===== src/rtl/fpalu_pipe_if.sv =====
// rtl/fpalu_pipe_if.sv - operand/result stream bundle for fpalu_pipe
//
// Parameters: AEW exponent width, AMW mantissa width, TAGW sideband tag width.
// Operand side: in_valid/in_ready handshake, in_op, a/b sign, exponent and
// mantissa, in_tag.
// Result side: out_valid/out_ready handshake, out_sgn/out_exp/out_man,
// out_ovf, out_tag.
// master: transaction source and result consumer. slave: the pipeline.

interface fpalu_pipe_if #(
    parameter int AEW  = 6,
    parameter int AMW  = 22,
    parameter int TAGW = 4
);
    logic            in_valid;
    logic            in_ready;
    logic [1:0]      in_op;
    logic            in_a_sgn;
    logic            in_b_sgn;
    logic [AEW-1:0]  in_a_exp;
    logic [AEW-1:0]  in_b_exp;
    logic [AMW-1:0]  in_a_man;
    logic [AMW-1:0]  in_b_man;
    logic [TAGW-1:0] in_tag;

    logic            out_valid;
    logic            out_ready;
    logic            out_sgn;
    logic [AEW-1:0]  out_exp;
    logic [AMW-1:0]  out_man;
    logic            out_ovf;
    logic [TAGW-1:0] out_tag;

    modport master (
        output in_valid, in_op, in_a_sgn, in_b_sgn, in_a_exp, in_b_exp,
               in_a_man, in_b_man, in_tag, out_ready,
        input  in_ready, out_valid, out_sgn, out_exp, out_man, out_ovf, out_tag
    );

    modport slave (
        input  in_valid, in_op, in_a_sgn, in_b_sgn, in_a_exp, in_b_exp,
               in_a_man, in_b_man, in_tag, out_ready,
        output in_ready, out_valid, out_sgn, out_exp, out_man, out_ovf, out_tag
    );
endinterface


===== src/rtl/fpalu_pipe.sv =====
// rtl/fpalu_pipe.sv - 4-stage flow-controlled FP add/sub/mul/pass unit
//
// Ports: clk, rst_n (async active-low), bus (fpalu_pipe_if.slave) carrying
// the operand stream (in_*) and the result stream (out_*).
// Stages: S1 unpack/zero detect/exponent compare, S2 align + multiply,
// S3 add/sub, S4 leading-zero count and normalise into the output registers.
// Optional: FPALU_PIPE_SATURATE_EN saturates overflowed results to all ones
// instead of wrapping the exponent.

module fpalu_pipe #(
    parameter int AEW  = 6,
    parameter int AMW  = 22,
    parameter int TAGW = 4
) (
    input logic          clk,
    input logic          rst_n,
    fpalu_pipe_if.slave  bus
);
    localparam int EW  = AEW + 2;
    localparam int HW  = AMW / 2;
    localparam int LZW = $clog2(AMW + 1);
    localparam logic signed [EW-1:0] BIAS = EW'((1 << (AEW - 1)) - 1);
    localparam logic signed [EW-1:0] EMAX = EW'((1 << AEW) - 1);

    typedef enum logic [1:0] {OP_ADD = 2'b00, OP_SUB = 2'b01, OP_MUL = 2'b10, OP_PASS = 2'b11} op_t;

    // One enable moves every stage; bubbles travel with the data.
    logic en;
    assign en = !bus.out_valid || bus.out_ready;
    assign bus.in_ready = en;

    // ---------------- S1 ----------------
    logic                  a_zero_c, b_zero_c, a_big_c;
    logic [AEW-1:0]        diff_c;
    logic signed [EW-1:0]  mexp_c;

    logic                  s1_v, s1_as, s1_bs, s1_a_big;
    op_t                   s1_op;
    logic [TAGW-1:0]       s1_tag;
    logic [AEW-1:0]        s1_ae, s1_be, s1_diff;
    logic [AMW-1:0]        s1_am, s1_bm;
    logic signed [EW-1:0]  s1_mexp;

    always_comb begin
        a_zero_c = (bus.in_a_man == '0);
        b_zero_c = (bus.in_b_man == '0);
        // A zero operand never wins the exponent compare; the other one is
        // taken as the large operand and the zero contributes a 0 mantissa.
        a_big_c  = b_zero_c || (!a_zero_c && (bus.in_a_exp >= bus.in_b_exp));
        if (a_zero_c || b_zero_c)
            diff_c = '0;
        else if (a_big_c)
            diff_c = bus.in_a_exp - bus.in_b_exp;
        else
            diff_c = bus.in_b_exp - bus.in_a_exp;
        mexp_c = $signed({2'b00, bus.in_a_exp}) + $signed({2'b00, bus.in_b_exp}) - BIAS;
    end

    always_ff @(posedge clk or negedge rst_n) begin
        if (!rst_n) begin
            s1_v <= 1'b0; s1_op <= OP_ADD; s1_tag <= '0;
            s1_as <= 1'b0; s1_bs <= 1'b0; s1_a_big <= 1'b0;
            s1_ae <= '0; s1_be <= '0; s1_diff <= '0;
            s1_am <= '0; s1_bm <= '0; s1_mexp <= '0;
        end else if (en) begin
            s1_v     <= bus.in_valid;
            s1_op    <= op_t'(bus.in_op);
            s1_tag   <= bus.in_tag;
            s1_as    <= bus.in_a_sgn;
            s1_bs    <= bus.in_b_sgn ^ (op_t'(bus.in_op) == OP_SUB);
            s1_a_big <= a_big_c;
            s1_ae    <= bus.in_a_exp;
            s1_be    <= bus.in_b_exp;
            s1_diff  <= diff_c;
            s1_am    <= bus.in_a_man;
            s1_bm    <= bus.in_b_man;
            s1_mexp  <= mexp_c;
        end
    end

    // ---------------- S2 ----------------
    logic [AMW-1:0]        prod_c, big_c, small_c;
    logic                  bsg_c, ssg_c;
    logic signed [EW-1:0]  exp2_c;

    logic                  s2_v, s2_bsg, s2_ssg;
    logic [TAGW-1:0]       s2_tag;
    logic [AMW-1:0]        s2_big, s2_small;
    logic signed [EW-1:0]  s2_exp;

    // Upper mantissa halves multiply exactly into AMW bits.
    assign prod_c = {{HW{1'b0}}, s1_am[AMW-1 -: HW]} * {{HW{1'b0}}, s1_bm[AMW-1 -: HW]};

    always_comb begin
        big_c   = s1_am;
        small_c = '0;
        bsg_c   = s1_as;
        ssg_c   = s1_as;
        exp2_c  = {2'b00, s1_ae};
        case (s1_op)
            OP_MUL: begin
                big_c  = prod_c;
                bsg_c  = s1_as ^ s1_bs;
                ssg_c  = s1_as ^ s1_bs;
                exp2_c = s1_mexp;
            end
            OP_PASS: ;
            default: begin
                if (s1_a_big) begin
                    small_c = s1_bm >> s1_diff;
                    ssg_c   = s1_bs;
                end else begin
                    big_c   = s1_bm;
                    bsg_c   = s1_bs;
                    small_c = s1_am >> s1_diff;
                    exp2_c  = {2'b00, s1_be};
                end
            end
        endcase
    end

    always_ff @(posedge clk or negedge rst_n) begin
        if (!rst_n) begin
            s2_v <= 1'b0; s2_tag <= '0; s2_bsg <= 1'b0; s2_ssg <= 1'b0;
            s2_big <= '0; s2_small <= '0; s2_exp <= '0;
        end else if (en) begin
            s2_v     <= s1_v;
            s2_tag   <= s1_tag;
            s2_bsg   <= bsg_c;
            s2_ssg   <= ssg_c;
            s2_big   <= big_c;
            s2_small <= small_c;
            s2_exp   <= exp2_c;
        end
    end

    // ---------------- S3 ----------------
    logic [AMW:0]          sum_c;
    logic                  sg3_c;

    logic                  s3_v, s3_sg;
    logic [TAGW-1:0]       s3_tag;
    logic [AMW:0]          s3_sum;
    logic signed [EW-1:0]  s3_exp;

    // With equal exponents the exponent-larger operand may still be the
    // smaller magnitude, so the subtract direction is chosen on mantissas.
    always_comb begin
        sg3_c = s2_bsg;
        if (s2_bsg == s2_ssg) begin
            sum_c = {1'b0, s2_big} + {1'b0, s2_small};
        end else if (s2_big >= s2_small) begin
            sum_c = {1'b0, s2_big - s2_small};
        end else begin
            sum_c = {1'b0, s2_small - s2_big};
            sg3_c = s2_ssg;
        end
    end

    always_ff @(posedge clk or negedge rst_n) begin
        if (!rst_n) begin
            s3_v <= 1'b0; s3_tag <= '0; s3_sg <= 1'b0; s3_sum <= '0; s3_exp <= '0;
        end else if (en) begin
            s3_v   <= s2_v;
            s3_tag <= s2_tag;
            s3_sg  <= sg3_c;
            s3_sum <= sum_c;
            s3_exp <= s2_exp;
        end
    end

    // ---------------- S4 ----------------
    logic [LZW-1:0]        lzc;
    logic signed [EW-1:0]  lz_e, sh, n_exp;
    logic [EW-1:0]         rsh;
    logic [AMW-1:0]        n_man, o_man;
    logic [AEW-1:0]        o_exp;
    logic                  n_zero, o_ovf, o_sgn;

    always_comb begin
        lzc = LZW'(AMW);
        for (int i = 0; i < AMW; i++)
            if (s3_sum[i]) lzc = LZW'(AMW - 1 - i);
        lz_e  = {{(EW-LZW){1'b0}}, lzc};
        sh    = '0;
        rsh   = '0;
        n_exp = s3_exp;
        if (s3_sum[AMW]) begin
            n_man = s3_sum[AMW:1];
            n_exp = s3_exp + EW'(1);
        end else if (s3_exp[EW-1]) begin
            // Negative working exponent (MUL underflow): denormalise, truncate.
            rsh   = -s3_exp;
            n_man = s3_sum[AMW-1:0] >> rsh;
            n_exp = '0;
        end else begin
            // Left shift stops at exponent 0, producing a denormal.
            sh    = (lz_e < s3_exp) ? lz_e : s3_exp;
            n_man = s3_sum[AMW-1:0] << sh;
            n_exp = s3_exp - sh;
        end
        n_zero = (n_man == '0);
        o_ovf  = !n_zero && (n_exp > EMAX);
        o_sgn  = n_zero ? 1'b0 : s3_sg;
        o_exp  = n_zero ? '0 : n_exp[AEW-1:0];
        o_man  = n_man;
`ifdef FPALU_PIPE_SATURATE_EN
        if (o_ovf) begin
            o_exp = '1;
            o_man = '1;
        end
`endif
    end

    always_ff @(posedge clk or negedge rst_n) begin
        if (!rst_n) begin
            bus.out_valid <= 1'b0;
            bus.out_sgn   <= 1'b0;
            bus.out_exp   <= '0;
            bus.out_man   <= '0;
            bus.out_ovf   <= 1'b0;
            bus.out_tag   <= '0;
        end else if (en) begin
            bus.out_valid <= s3_v;
            bus.out_sgn   <= o_sgn;
            bus.out_exp   <= o_exp;
            bus.out_man   <= o_man;
            bus.out_ovf   <= o_ovf;
            bus.out_tag   <= s3_tag;
        end
    end
endmodule

===== src/flat_wrapper.sv =====
// flat-port wrapper written by rule: the top's interface ports become plain ports
module fpalu_pipe_flat 
#(
    parameter int AEW  = 6,
    parameter int AMW  = 22,
    parameter int TAGW = 4
)
  (clk, rst_n, bus_in_valid, bus_in_op, bus_in_a_sgn, bus_in_b_sgn, bus_in_a_exp, bus_in_b_exp, bus_in_a_man, bus_in_b_man, bus_in_tag, bus_out_ready, bus_in_ready, bus_out_valid, bus_out_sgn, bus_out_exp, bus_out_man, bus_out_ovf, bus_out_tag);
  fpalu_pipe_if #(.AEW(AEW), .AMW(AMW), .TAGW(TAGW)) bus_i ();
  input logic clk;
  input logic rst_n;
  input wire logic [$bits(bus_i.in_valid)-1:0] bus_in_valid;
  input wire logic [$bits(bus_i.in_op)-1:0] bus_in_op;
  input wire logic [$bits(bus_i.in_a_sgn)-1:0] bus_in_a_sgn;
  input wire logic [$bits(bus_i.in_b_sgn)-1:0] bus_in_b_sgn;
  input wire logic [$bits(bus_i.in_a_exp)-1:0] bus_in_a_exp;
  input wire logic [$bits(bus_i.in_b_exp)-1:0] bus_in_b_exp;
  input wire logic [$bits(bus_i.in_a_man)-1:0] bus_in_a_man;
  input wire logic [$bits(bus_i.in_b_man)-1:0] bus_in_b_man;
  input wire logic [$bits(bus_i.in_tag)-1:0] bus_in_tag;
  input wire logic [$bits(bus_i.out_ready)-1:0] bus_out_ready;
  output wire logic [$bits(bus_i.in_ready)-1:0] bus_in_ready;
  output wire logic [$bits(bus_i.out_valid)-1:0] bus_out_valid;
  output wire logic [$bits(bus_i.out_sgn)-1:0] bus_out_sgn;
  output wire logic [$bits(bus_i.out_exp)-1:0] bus_out_exp;
  output wire logic [$bits(bus_i.out_man)-1:0] bus_out_man;
  output wire logic [$bits(bus_i.out_ovf)-1:0] bus_out_ovf;
  output wire logic [$bits(bus_i.out_tag)-1:0] bus_out_tag;
  assign bus_i.in_valid = bus_in_valid;
  assign bus_i.in_op = bus_in_op;
  assign bus_i.in_a_sgn = bus_in_a_sgn;
  assign bus_i.in_b_sgn = bus_in_b_sgn;
  assign bus_i.in_a_exp = bus_in_a_exp;
  assign bus_i.in_b_exp = bus_in_b_exp;
  assign bus_i.in_a_man = bus_in_a_man;
  assign bus_i.in_b_man = bus_in_b_man;
  assign bus_i.in_tag = bus_in_tag;
  assign bus_i.out_ready = bus_out_ready;
  assign bus_in_ready = bus_i.in_ready;
  assign bus_out_valid = bus_i.out_valid;
  assign bus_out_sgn = bus_i.out_sgn;
  assign bus_out_exp = bus_i.out_exp;
  assign bus_out_man = bus_i.out_man;
  assign bus_out_ovf = bus_i.out_ovf;
  assign bus_out_tag = bus_i.out_tag;
  fpalu_pipe #(.AEW(AEW), .AMW(AMW), .TAGW(TAGW)) u_core (.clk(clk), .rst_n(rst_n), .bus(bus_i));
endmodule

===== config.mk =====
export PLATFORM = asap7
export DESIGN_NAME = fpalu_pipe_flat
export DESIGN_NICKNAME = d
export VERILOG_FILES = /design/src/rtl/fpalu_pipe_if.sv /design/src/rtl/fpalu_pipe.sv /design/src/flat_wrapper.sv
export SDC_FILE = /design/constraint.sdc
export NUM_CORES = 1
export LEC_CHECK = 0
export BUFFER_PORTS_ARGS = -buffer_cell BUFx2_ASAP7_75t_R
export CAP_MARGIN = 20
export CORE_MARGIN = 3
export CORE_UTILIZATION = 43
export CORNER = TC
export CTS_CLUSTER_SIZE = 14
export DETAILED_ROUTE_END_ITERATION = 16
export GPL_TIMING_DRIVEN = 0
export HOLD_SLACK_MARGIN = 2.0
export SLEW_MARGIN = 20
export SYNTH_ARGS = -nofsm -noshare
export SYNTH_HDL_FRONTEND = slang
export SYNTH_SLANG_ARGS = --single-unit

===== constraint.sdc =====
# times in ps, capacitances in fF
create_clock -name clk -period 1375 [get_ports clk]
set_input_delay 68.75 -clock clk [delete_from_list [all_inputs] [get_ports clk]]
set_output_delay 68.75 -clock clk [all_outputs]
set_load 2 [all_outputs]

; ---- Yosys cells after proc, flatten, opt, wreduce, memory -nomap -nowiden
; Index checks and enable logic that the tools add are counted.
[totals]
reg_bits = 211
in_bits = 68
output_inout_bits = 36
wordCells = 112
[op_classes]
add_sub_neg = 10
multipliers = 1
order_cmp = 4
n_eq_ne = 4
shift = 4
n_mux = 45
bitwise = 2
n_reduce_logical = 12
[op_table]
columns = op, count
row1 = 22-bit two-way mux, 6
row2 = 5-bit two-way mux, 16
row3 = 22-bit logical NOT, 3
row4 = 22-bit one-hot mux with 2 select lines, 1
row5 = 22-bit by 6-bit >> shifter with 22-bit output, 2
row6 = 22-bit subtractor, 2
row7 = 6-bit two-way mux, 4
row8 = 8-bit two-way mux, 3
row9 = 22-bit by 22-bit adder with 23-bit output, 1
row10 = 23-bit two-way mux, 1
row11 = 22-bit >= comparator, 1
row12 = 11-bit by 11-bit multiplier with 22-bit output, 1
row13 = 22-bit by 8-bit left shift with 22-bit output, 1
row14 = 22-bit by 8-bit >> shifter with 22-bit output, 1
row15 = 8-bit one-hot mux with 2 select lines, 1
row16 = 3-bit two-way mux, 4
row17 = 6-bit subtractor, 2
row18 = 8-bit by 2-bit adder with 8-bit output (second input constant), 1
row19 = 8-bit by 7-bit > comparator with 1-bit output (second input constant), 1
row20 = 6-bit by 8-bit less-than comparator with 1-bit output, 1
row21 = 8-bit negation, 1
row22 = 8-bit by 6-bit subtractor with 8-bit output (second input constant), 1
row23 = 8-bit subtractor, 1
row24 = 6-bit by 6-bit adder with 7-bit output, 1
row25 = 12 further kinds, 25

; ---- Longest topological paths before layout
; Gate-level depths: netlist of run 1.
[depth]
ltp_word = 30
ltp_mapped = 35
depth_no_buf = 34

; ---- Least setup slack after synthesis of run 1
; Ideal clock, no wire load.
[synth_path]
path_kind = register to register
startpoint = reg u_core.s1_am[11]
endpoint = reg u_core.s2_big[20]
setup_ps = 27.4
arrival_time_ps = 1014.4
required_ps = 1347.6
slack_ps = 333.2
path_stages_with_launch = 35
path_buffers = 2
path_cell_list = DFFASRHQNx1 > BUFx2 > BUFx2 > NOR2x1 > FAx1 > NOR2x1 > FAx1 > XOR2x2 > FAx1 > INVx1 > FAx1 > INVx1 > FAx1 > FAx1 > INVx1 > MAJx2 > MAJx2 > MAJx2 > MAJx2 > INVx1 > FAx1 > INVx1 > FAx1 > AO21x1 > AOI21x1 > AO21x1 > NAND2x1 > AO221x1 > NOR2x1 > AO21x1 > AO22x1 > AO22x1 > XNOR2x2 > NAND2x1 > AOI22x1
[synth_between]
elab_chain_cells = 2
[synth_lines]
columns = item, line_no
row1 = from (decl), fpalu_pipe.sv:41  ; logic [AMW-1:0] s1_am, s1_bm;
row2 = from (signal assigned), fpalu_pipe.sv:75  ; s1_am <= bus.in_a_man;
row3 = 11-bit by 11-bit multiplier with 22-bit output, fpalu_pipe.sv:92  ; assign prod_c = {{HW{1'b0}}, s1_am[AMW-1 -: HW]} * {{HW{1'b0}}, s1_bm[AMW-1 -: HW]};
row4 = 22-bit one-hot mux with 2 select lines, fpalu_pipe.sv:100  ; case (s1_op)
row5 = to (signal assigned), fpalu_pipe.sv:131  ; s2_big <= big_c;
row6 = to (decl), fpalu_pipe.sv:88  ; logic [AMW-1:0] s2_big, s2_small;
; No other way between the ends.
; A chain may end at the register's enable or synchronous reset.

; ---- Worst setup path after layout of run 1
; Ends and elaborated chain as after synthesis.

==> results.md, run 1 <==
- Compound-Gate Fraction of Synth Area: 28.15%
- Clock sinks: 211
- Share of cells above drive strength 1: a little over a third
- CTS Buf Count: 19
- Mean post-synth cell area: 0.1208 sq um
- Worst R2R Start: u_core.s1_am[11]$_DFFE_PN0P_
- Register area share after synthesis: 25.03%
- Dominant delay contributor by cell family on the critical path: adder cells
- Fmax: 872.9 MHz
- Global-route wire length before repair: ~14,000 microns
- Most frequent cells in the layout: 335 x BUFx2, 325 x INVx1, 280 x AO21x1
- Fin Setup TNS: 0 ps
- I/O pin count: 104
- Routed WL: 9383 microns
- Clock Pin Slew Worst Setup and Hold Paths: 13 ps
- Final ANT Viol Nets: 0
- Finish-stage setup viols: 0
- Drc violations: 0
- FILL cells: between 3,000 and 4,000
- Hold path start: bus_in_a_exp[1]
- DRT iter0 DRCs: approximately 700
- Max-Cap Viols: 0
- Most frequent cell on the critical path: FAx1
- Vias in the first global route: roughly 23,000
- CP Data Arrival Time: 1210 ps
- First-pass detailed-route iteration total: 4
- Total gr overflow: 0
- Largest net degree at the start of global routing: 76
- Worst-Margin Slew: 199.1 ps
- Cells after Synth: 2,646
- Longest Clk Path Bufs: 3
- Synth cell types: 50
- Simple-Gate Fraction of Synth Area: between 20% and 30%
- Slew margin rel.: 37.79%
- Die H: between 30 and 40 microns
- Area Overhead vs Synth: 11.14%
- Status: completed
- Clock latency at the later pin of the worst-skew pair: 92 ps
- Row Count: 100
- CTS tree: built
- #FFs+latches synth: 211
- Core area: 734.8 sq um
- Required @ worst endpoint: 1439 ps
- Slew Viols, Final: 0
- Buffers & Inverters on Critical Path: 7
- Area of the multi-input gates: 210.6 sq um
- Die Area: 1106 sq um
- Post-CTS setup buffer count: 0
- Crit end category: register
- Crit Path Class: reg2reg
- Routability-driven placement congestion ratio: 0.6349
- Main synth FF type: DFFASRHQNx1
- Startpoint Class: register
- Final period utilization: 83.32%
- Vias/cell: 7.976
- Register area: about 80 sq um
- Port bufs: 101
- Post-Syn Area: between 300 and 400 sq um
- Xor/xnor share of the synthesized area: 6.781%
- Final min period: 1146 ps
- CP max stage delay: 74 ps
- Initial Util: between 40% and 50%
- Critical path launch point: u_core.s1_am[11]$_DFFE_PN0P_
- Overall routing resource usage: 9.702%
- DP HPWL: 7465 microns
- Ys async rst share: 100.0%
- Final Hold Fails: 0
- Die width: 33.26 microns
- Wire length per cell: approximately 2.9 microns
- Total Nets Final: 3,192
- Largest family of logic cells by synthesized area: compound AO/OA/AOI/OAI gates
- Adder-cell share of the synthesized area: 8.104%
- Root Driver: BUFx8
- Skew final: between 9 and 10 ps
- Slowest stage cell, crit path: FAx1
- Ant diodes: 0
- Unrepaired setup endpoints after global routing: false
- DR vias: 26,232
- Worst-path fanout max: 10
- Synthesis Warnings: 1
- Hold Path Class: in2reg
- H-tree levels: 1
- Most common cell after layout, fill and taps aside: BUFx2
[state kept, by name, summed over array words and instances (netlist names), 6 cells and up]
signal and cells:
u_core.s3_sum 23, u_core.bus.out_man 22, u_core.s1_am 22, u_core.s1_bm 22, u_core.s2_big 22, u_core.s2_small 22, u_core.s1_mexp 8, u_core.s2_exp 8
u_core.s3_exp 8, u_core.bus.out_exp 6, u_core.s1_ae 6, u_core.s1_be 6, u_core.s1_diff 6
[final cells by class]
cell class,count,area share (%)
buffer,193,4.126
inverter,326,4.020
clock inverter,2,0.1396
sequential,211,22.52
clock buffer,20,1.614
tap,251,2.061
tie,211,2.599
timing repair buffer,160,3.621
multi-input combinational,1915,59.30
[metal layers]
metal	vias up	wire (microns)	global-route usage, %	part of all wire [%]
M7	-	0	0	0
M4	156	1238	3.299	13
M2	14791	3415	22.66	36
M3	1933	4521	19.66	48
M5	2	207	1.480	2.2
M6	0	1	0	0.011
M1	9350	-	-	-
[path summary, 6_finish.rpt]
path	endpoint	slack [ps]	depth (start not counted)
worst max-delay path	u_core.s2_big[20]$_DFFE_PN0P_	229	34
worst min-delay path	u_core.s1_ae[1]$_DFFE_PN0P_	11	2
worst max register to register	u_core.s2_big[20]$_DFFE_PN0P_	229	34
worst min register to register	u_core.bus.out_valid$_DFFE_PN0P_	55	1
max in group asynchronous	u_core.s1_bm[19]$_DFFE_PN0P_	1194	4
min in group asynchronous	u_core.bus.out_man[8]$_DFFE_PN0P_	14	3
[cell families (layout without fill, tap and decap cells)]
| kind of cell | Yosys count | count (layout) |
|---|---|---|
| flops | 211 | 211 |
| compound gates | 816 | 816 |
| other cells | 1 | 211 |
| buf+inv | 519 | 701 |
| simple gates | 815 | 815 |
| fa+ha+maj | 149 | 149 |
| xor+xnor | 135 | 135 |
[synthesized netlist by cell type, types with 45 or more instances]
cell           n  area share, %
MAJx2         62            2.5
OAI21x1       56            2.0
AOI21x1       45            1.6
XNOR2x2      104            5.2
OR2x2         84            2.3
DFFASRHQNx1  211             25
OR3x1         71            1.9
BUFx2        178            4.1
OA21x2       145            4.6
AO21x1       280            7.7
INVx1        325            4.4
FAx1          87            5.6
AND2x2       129            3.5
OA211x2      115            4.2
NAND2x1      175            4.8
NOR2x1       228            6.2
AND3x1        58            1.6
[stage by stage]
stage          area, sq um  setup slack [ps]  util [%]  hold WS [ps]  cells
3_3_place_gp         343.4             244.8     46.73         56.45   3208
5_1_grt              355.1             185.2     48.33         6.982   3289
6_report             355.1             229.4     48.33         11.38   3289
2_1_floorplan        328.7             333.2         -         47.59   2856
3_5_place_dp         344.8             235.5     46.92         56.89   3211
4_1_cts              355.0             222.8     48.32         2.120   3288
[what timing repair did]
action	4_1_cts	5_1_grt
hold endpoints to repair	64	1
hold buffers	55	1
resized for setup	0	0
Power of run 1 is left out: the tool's default activity adds up to more than one toggle a clock period on the data nets, which glitch-free logic cannot reach.
==> inputs of run 2 (changes only) <==
==> constraint.sdc (replaced) <==
# times in ps, capacitances in fF
create_clock -name clk -period 1070 [get_ports clk]
set_input_delay 53.5 -clock clk [delete_from_list [all_inputs] [get_ports clk]]
set_output_delay 53.5 -clock clk [all_outputs]
set_load 2 [all_outputs]
==> run 2 against run 1 <==
  * Die area stayed put
  * Count of clock-buffer cells in the layout stayed put
  * Core utilization up 1.1 points
  * Sequential cell count unchanged
  * Cell area up 2.4%
  * Wire length up 0.63%
  * Maximum frequency rose by 11%
  * Worst setup slack got worse by 200 ps
  * Non-clock buffer count is 97 higher
  * Cell count rose by 2.9%
  * Register-to-register slack worse by 200 ps
  * Hold slack got worse by 5.4 ps
  * Critical endpoint unchanged
  * Highest routed layer is now M7
==> results.md, run 2 (synthesis results as in run 1) <==
- Routed WL: 9442 microns (+0.63%)
- Status: completed
- Crit Path Class: reg2reg
- Global-route wire length before repair: 13,790 microns (+0.73%)
- Slew Viols, Final: 0 (unchanged)
- Crit end category: register
- Vias in the first global route: 23,556 (+1.3%)
- Area Overhead vs Synth: 13.76%
- Utilization after layout: 49.46% (+1.1 points)
- Vias/cell: 7.917 (-0.73%)
- Longest Clk Path Bufs: 3 (unchanged)
- Startpoint Class: register
- Largest net degree at the start of global routing: 76 (unchanged)
- Worst-Margin Slew: 188.5 ps (-10.56 ps)
- Final Hold Fails: 0 (unchanged)
- Required @ worst endpoint: 1134 ps (-305 ps)
- Final period utilization: 96.85% (+14 points)
- Core area: 734.8 sq um (unchanged)
- Largest register FFs: 23 (unchanged)
- Max-Cap Viols: 0 (unchanged)
- Die width: 33.26 microns (unchanged)
- Most common cell after layout, fill and taps aside: BUFx2
- Hold Path Class: in2reg
- Routability-driven placement congestion ratio: 0.6349 (unchanged)
- Final min period: 1036 ps (-109.4 ps)
- Die H: 33.26 microns (unchanged)
- I/O pin count: 104 (unchanged)
- Overall routing resource usage: 9.750% (+0.048 points)
- Port bufs: 101 (unchanged)
- Die Area: 1106 sq um (unchanged)
- Drc violations: 0 (unchanged)
- CP max stage delay: 54 ps (-20 ps)
- Slew margin rel.: 41.09% (+3.3 points)
- CTS Buf Count: 19 (unchanged)
- Dominant delay contributor by cell family on the critical path: adder cells
- WHS: 6.029 ps (-5.355 ps)
- Initial Util: 43.48% (unchanged)
- Wire length per cell: 2.789 microns (-2.3%)
- DRT M2 WL: 3434 microns (+0.56%)
- Root Driver: BUFx8
- DRT iter0 DRCs: 601 (-12%)
- Clock sinks: 211 (unchanged)
- Routed M3 length: 4563 microns (+0.93%)
- Finish-stage setup viols: 0 (unchanged)
- Ant diodes: 0 (unchanged)
- Fmax: 965.0 MHz (+11%)
- DR vias: 26,808 (+2.2%)
- Row Count: 100 (unchanged)
- Worst-path fanout max: 10 (unchanged)
- DP HPWL: 7465 microns (unchanged)
- Placed cells: 3,211 (unchanged)
- Total gr overflow: 0 (unchanged)
- Slowest stage cell, crit path: FAx1
- First-pass detailed-route iteration total: 6 (+2)
- Clock latency at the later pin of the worst-skew pair: 93 ps (about the same)
- Final Non-Filler Cells: 3,386 (+2.9%)
- Buffers & Inverters on Critical Path: 8 (+1)
- H-tree levels: 1 (unchanged)
- Final ANT Viol Nets: 0 (unchanged)
- Total Nets Final: 3,289 (+3.0%)
- CP Data Arrival Time: 1100 ps (-110 ps)
- Most frequent cells in the layout: 383 x BUFx2, 325 x INVx1, 280 x AO21x1
- M4 wire length: 1226 microns (-0.97%)
- Skew final: 10.40 ps (+0.6196 ps)
- CTS tree: built
- Most flop-heavy register: u_core.s3_sum
- Most frequent cell on the critical path: FAx1
- Share of cells above drive strength 1: 38.09% (+2.0 points)
- Clock Pin Slew Worst Setup and Hold Paths: 13 ps (about the same)
run 2: cell types whose count changed in the layout (fill, tap and decap cells not counted), sizes merged:
cell	change
BUF	+97
run 2: area by class of cell:
class,instances,area (sq um)
fill,3974,371.4
multi-input combinational,1915,210.6
sequential,211,79.99
timing repair buffer,261,20.81
buffer,189,15.02
inverter,326,14.27
tie,211,9.229
tap,251,7.319
clock buffer,20,5.730
clock inverter,2,0.4957
run 2: path summary, 6_finish.rpt:
path,slack [ps],depth (start not counted),end,from
min in group asynchronous,14,4,u_core.bus.out_man[8]$_DFFE_PN0P_,rst_n
max in group asynchronous,902,5,u_core.s1_bm[19]$_DFFE_PN0P_,rst_n
worst max register to register,34,34,u_core.s2_big[20]$_DFFE_PN0P_,u_core.s1_am[14]$_DFFE_PN0P_
worst min register to register,55,1,u_core.bus.out_valid$_DFFE_PN0P_,u_core.s3_v$_DFFE_PN0P_
worst max-delay path,34,34,u_core.s2_big[20]$_DFFE_PN0P_,u_core.s1_am[14]$_DFFE_PN0P_
worst min-delay path,6,3,u_core.s1_op[0]$_DFFE_PN0P_,bus_in_op[0]
run 2: tightest hold or removal path: cells and delay by family:
family                 cells  cell delay, ps
buffers and inverters      2              34
AO/OA/AOI/OAI              1              20
run 2: metrics by stage:
step / setup slack [ps] / area (sq um) / setup TNS [ps]
after floorplan: 28.22 / 328.7 / 0
after global placement: -60.19 / 343.4 / -115.8
after detailed placement: -69.47 / 344.8 / -142.9
after CTS: 0.07305 / 360.6 / 0
after global routing: -2.382 / 363.5 / -4.078
final: 33.73 / 363.5 / 0
run 2: per-layer routing:
layer / up-vias / track usage (%) / part of all wire (%)
M5: 12 / 1.516 / 2.2
M3: 1964 / 19.83 / 48
M4: 158 / 3.190 / 13
M1: 9545 / - / -
M2: 15125 / 22.78 / 36
M6: 4 / 0 / 0.074
M7: - / 0 / 0.011
run 2: what timing repair did:
| action | 4_1_cts | 5_1_grt |
|---|---|---|
| pin swaps | 7 | 13 |
| setup buffers | 9 | 31 |
| gates resized for setup | 18 | 16 |
| hold endpoints to repair | 156 | 0 |
| hold buffers | 117 | 0 |
| setup endpoints to repair | 3 | 2 |
Power of run 2 is left out for the same reason.
==> inputs of run 3 (changes only) <==
--- a/config.mk
+++ b/config.mk
@@ -5,6 +5,7 @@
 export SDC_FILE = /design/constraint.sdc
 export NUM_CORES = 1
 export LEC_CHECK = 0
+export ABC_AREA = 1
 export BUFFER_PORTS_ARGS = -buffer_cell BUFx2_ASAP7_75t_R
 export CAP_MARGIN = 20
 export CORE_MARGIN = 3
==> run 3 against run 2 <==
  * Sequential cell count unchanged
  * Wire length decreased by 0.22%
  * Synthesized cell count increased by 9.0%
  * Clock skew decreased by 1.2 ps
  * Maximum frequency increased by 0.85%
  * Count of clock-buffer cells in the layout increased by 1
  * Die area increased by 1.8%
  * Core utilization decreased by 0.69 points
  * Largest cell class unchanged
  * Highest routed layer unchanged
==> results.md, run 3 <==
- Status: completed
- Synth cell types: 41 (-18%)
- Most frequent cells in the layout: 463 x INVx1, 433 x NOR2x1, 413 x AO21x1
- Drc violations: 0 (unchanged)
- Critical path destination: u_core.s2_big[20]$_DFFE_PN0P_
- DR vias: 26,858 (+0.19%)
- Routability-driven placement congestion ratio: 0.6419 (+1.1%)
- Routed WL: 9421 microns (-0.22%)
- Ranking of synthesized cells by area: DFFASRHQNx1 24%, NOR2x1 12%, AO21x1 11%
- Worst R2R Start: u_core.s1_am[13]$_DFFE_PN0P_
- Area of the multi-input gates: 214.2 sq um (+1.7%)
- Initial Util: 43.58% (+0.10 points)
- Most frequent cell on the critical path: FAx1
- CTS tree: built
- Critical path launch point: u_core.s1_am[13]$_DFFE_PN0P_
- Hold path start: bus_in_a_man[21]
- Largest net degree at the start of global routing: 68 (-11%)
- Yosys top cell area share: 24.49% (-0.55 points)
- Final period utilization: 96.04% (-0.81 points)
- Simple-Gate Fraction of Synth Area: 27.48% (+4.6 points)
- DRT iter0 DRCs: 632 (+5.2%)
- Slew Viols, Final: 0 (unchanged)
- Worst R2R Setup Slack: 42 ps (+9 ps)
- CP Data Arrival Time: 1093 ps (-8 ps)
- DP HPWL: 7685 microns (+3.0%)
- Post-CTS Resized: 0 (-18)
- Most common library cells after synthesis: 463 x INVx1, 433 x NOR2x1, 413 x AO21x1, 239 x AND2x2, 211 x DFFASRHQNx1
- Ant diodes: 0 (unchanged)
- CTS Buf Count: 19 (unchanged)
- First-pass detailed-route iteration total: 4 (-2)
- Ys async rst share: 100.0% (unchanged)
- R2R cell count: 32 (-5.9%)
- Area Overhead vs Synth: 11.92%
- Most common cell after layout, fill and taps aside: INVx1
- Fin Setup TNS: 0 ps (unchanged)
- Total Nets Final: 3,473 (+5.6%)
- Clock latency at the later pin of the worst-skew pair: 90 ps (-3 ps)
- Clock Pin Slew Worst Setup and Hold Paths: 14 ps (about the same)
- Hold Path Class: in2reg
- FF-to-FF End: u_core.s2_big[20]$_DFFE_PN0P_
- Largest register FFs: 23 (unchanged)
- Placed cells: 3,452 (+7.5%)
- Main synth FF type: DFFASRHQNx1
- Slowest stage cell, crit path: FAx1
- CP max stage delay: 67 ps (+14 ps)
- Post-Syn Area: 326.7 sq um (+2.2%)
- Unrepaired setup endpoints after global routing: false
- Worst Setup Slack, final: 42.42 ps (+8.694 ps)
- Final Non-Filler Cells: 3,572 (+5.5%)
- Die width: 33.56 microns (+0.91%)
- Startpoint Class: register
- Wire length per cell: 2.637 microns (-5.4%)
- Vias in the first global route: 24,202 (+2.7%)
- Largest family of logic cells by synthesized area: compound AO/OA/AOI/OAI gates
- Slew margin rel.: 33.69% (-7.4 points)
- Xor/xnor share of the synthesized area: 4.124% (-2.7 points)
- Synthesis Warnings: 1 (unchanged)
- Vias/cell: 7.519 (-5.0%)
- Most flop-heavy register: u_core.s3_sum
- Count leader, synth: INVx1
- Setup Slack @ Placement: 25.14 ps (+94.61 ps)
- Worst-path fanout max: 10 (unchanged)
- I/O pin count: 104 (unchanged)
- Final min period: 1028 ps (-8.694 ps)
- Register area share after synthesis: 24.49% (-0.55 points)
- Core area: 749.5 sq um (+2.0%)
- Crit Path Class: reg2reg
- Worst-Margin Slew: 212.2 ps (+23.66 ps)
- Yosys top cell by area: DFFASRHQNx1
- Share of cells above drive strength 1: 25.01% (-13 points)
- Clock sinks: 211 (unchanged)
- Fmax: 973.2 MHz (+0.85%)
- Root Driver: BUFx8
- Utilization after layout: 48.78% (-0.69 points)
- Adder-cell share of the synthesized area: 5.637% (-2.5 points)
- Mean post-synth cell area: 0.1133 sq um (-6.2%)
- FILL cells: 4,180 (+5.2%)
- Final Hold Fails: 0 (unchanged)
- Register area: 79.99 sq um (unchanged)
- Global-route wire length before repair: 13,960 microns (+1.3%)
- Cells after Synth: 2,883 (+9.0%)
- Crit end category: register
- Die Area: 1126 sq um (+1.8%)
- Port bufs: 103 (+2.0%)
- Compound-Gate Fraction of Synth Area: 28.32% (+0.17 points)
- Max-Cap Viols: 0 (unchanged)
- Required @ worst endpoint: 1135 ps (about the same)
- Row Count: 101 (+1.0%)
- #FFs+latches synth: 211 (unchanged)
- Overall routing resource usage: 9.802% (+0.051 points)
- Finish-stage setup viols: 0 (unchanged)
- Longest Clk Path Bufs: 3 (unchanged)
- H-tree levels: 1 (unchanged)
- Total gr overflow: 0 (unchanged)
- Final ANT Viol Nets: 0 (unchanged)
- Skew final: 9.243 ps (-1.159 ps)
- Die H: 33.56 microns (+0.91%)
[run 3: changes by cell type after synthesis, sizes merged, moves of 46 or more]
cell | previous run | this run
INV | 326 | 466
XOR2 | 30 | 76
NOR2 | 228 | 434
XNOR2 | 105 | 8
OAI21 | 56 | 134
OA21 | 145 | 60
AO21 | 282 | 413
AOI21 | 45 | 131
OR2 | 84 | 7
MAJ | 62 | 5
OA211 | 115 | 32
AND2 | 129 | 239
[run 3: worst max-delay path, delay by kind of cell (launching register included)]
family	cells	cell delay, ps
adder cells (fa/ha/maj)	7	292
flip-flops	1	61
AND/OR/NAND/NOR	9	200
buffers and inverters	7	182
XOR/XNOR	1	34
AO/OA/AOI/OAI	8	226
[run 3: through the flow]
stage / hold WS (ps) / cell area, sq um
3_3_place_gp: 56.77 / 350.7
5_1_grt: 2.659 / 365.6
6_report: 6.156 / 365.6
3_5_place_dp: 56.65 / 352.2
2_1_floorplan: 32.34 / 335.9
4_1_cts: 2.156 / 365.4
[run 3: final cells by class]
type                    count  area share (%)
well taps                 253           2.018
tie cells                 211           2.524
clock buffers              21           1.623
multi-input cells        2048           58.58
repair buffers            204           4.403
clock inverters             1         0.09571
plain buffers             157           3.290
inverters                 466           5.587
flip-flops and latches    211           21.88
[run 3: per-layer routing]
| layer | wire [microns] | share of wire [%] | track usage, % |
|---|---|---|---|
| M3 | 4659 | 49 | 20.72 |
| M4 | 1077 | 11 | 2.533 |
| M2 | 3448 | 37 | 22.56 |
| M7 | 1 | 0.011 | 0 |
| M6 | 0 | 0 | 0 |
| M5 | 234 | 2.5 | 1.541 |
[run 3: kinds of logic after synthesis]
logic type / Yosys count
and+or+nand+nor: 990
AOI/OAI and AO/OA: 882
buffers and inverters: 623
DFF: 211
adders and majority gates: 92
xor gates and xnor gates: 84
other: 1
[run 3: timing repair]
item,4_1_cts,5_1_grt
hold endpoints to repair,101,0
endpoints found under the setup margin,0,2
setup buffers,0,2
hold buffers,96,0
[run 3: worst min-delay path by stage]
| stage | end | cells past startpoint |
|---|---|---|
| finish | u_core.s1_am[21]$_DFFE_PN0P_ | 3 |
| global route | u_core.s1_bm[1]$_DFFE_PN0P_ | 3 |
| CTS | u_core.s1_bm[1]$_DFFE_PN0P_ | 3 |
| detailed placement | u_core.bus.out_man[20]$_DFFE_PN0P_ | 1 |
| global placement | u_core.s1_mexp[4]$_DFFE_PN0P_ | 1 |
| floorplan | u_core.bus.out_exp[0]$_DFFE_PN0P_ | 0 |
Power of run 3 is left out for the same reason.
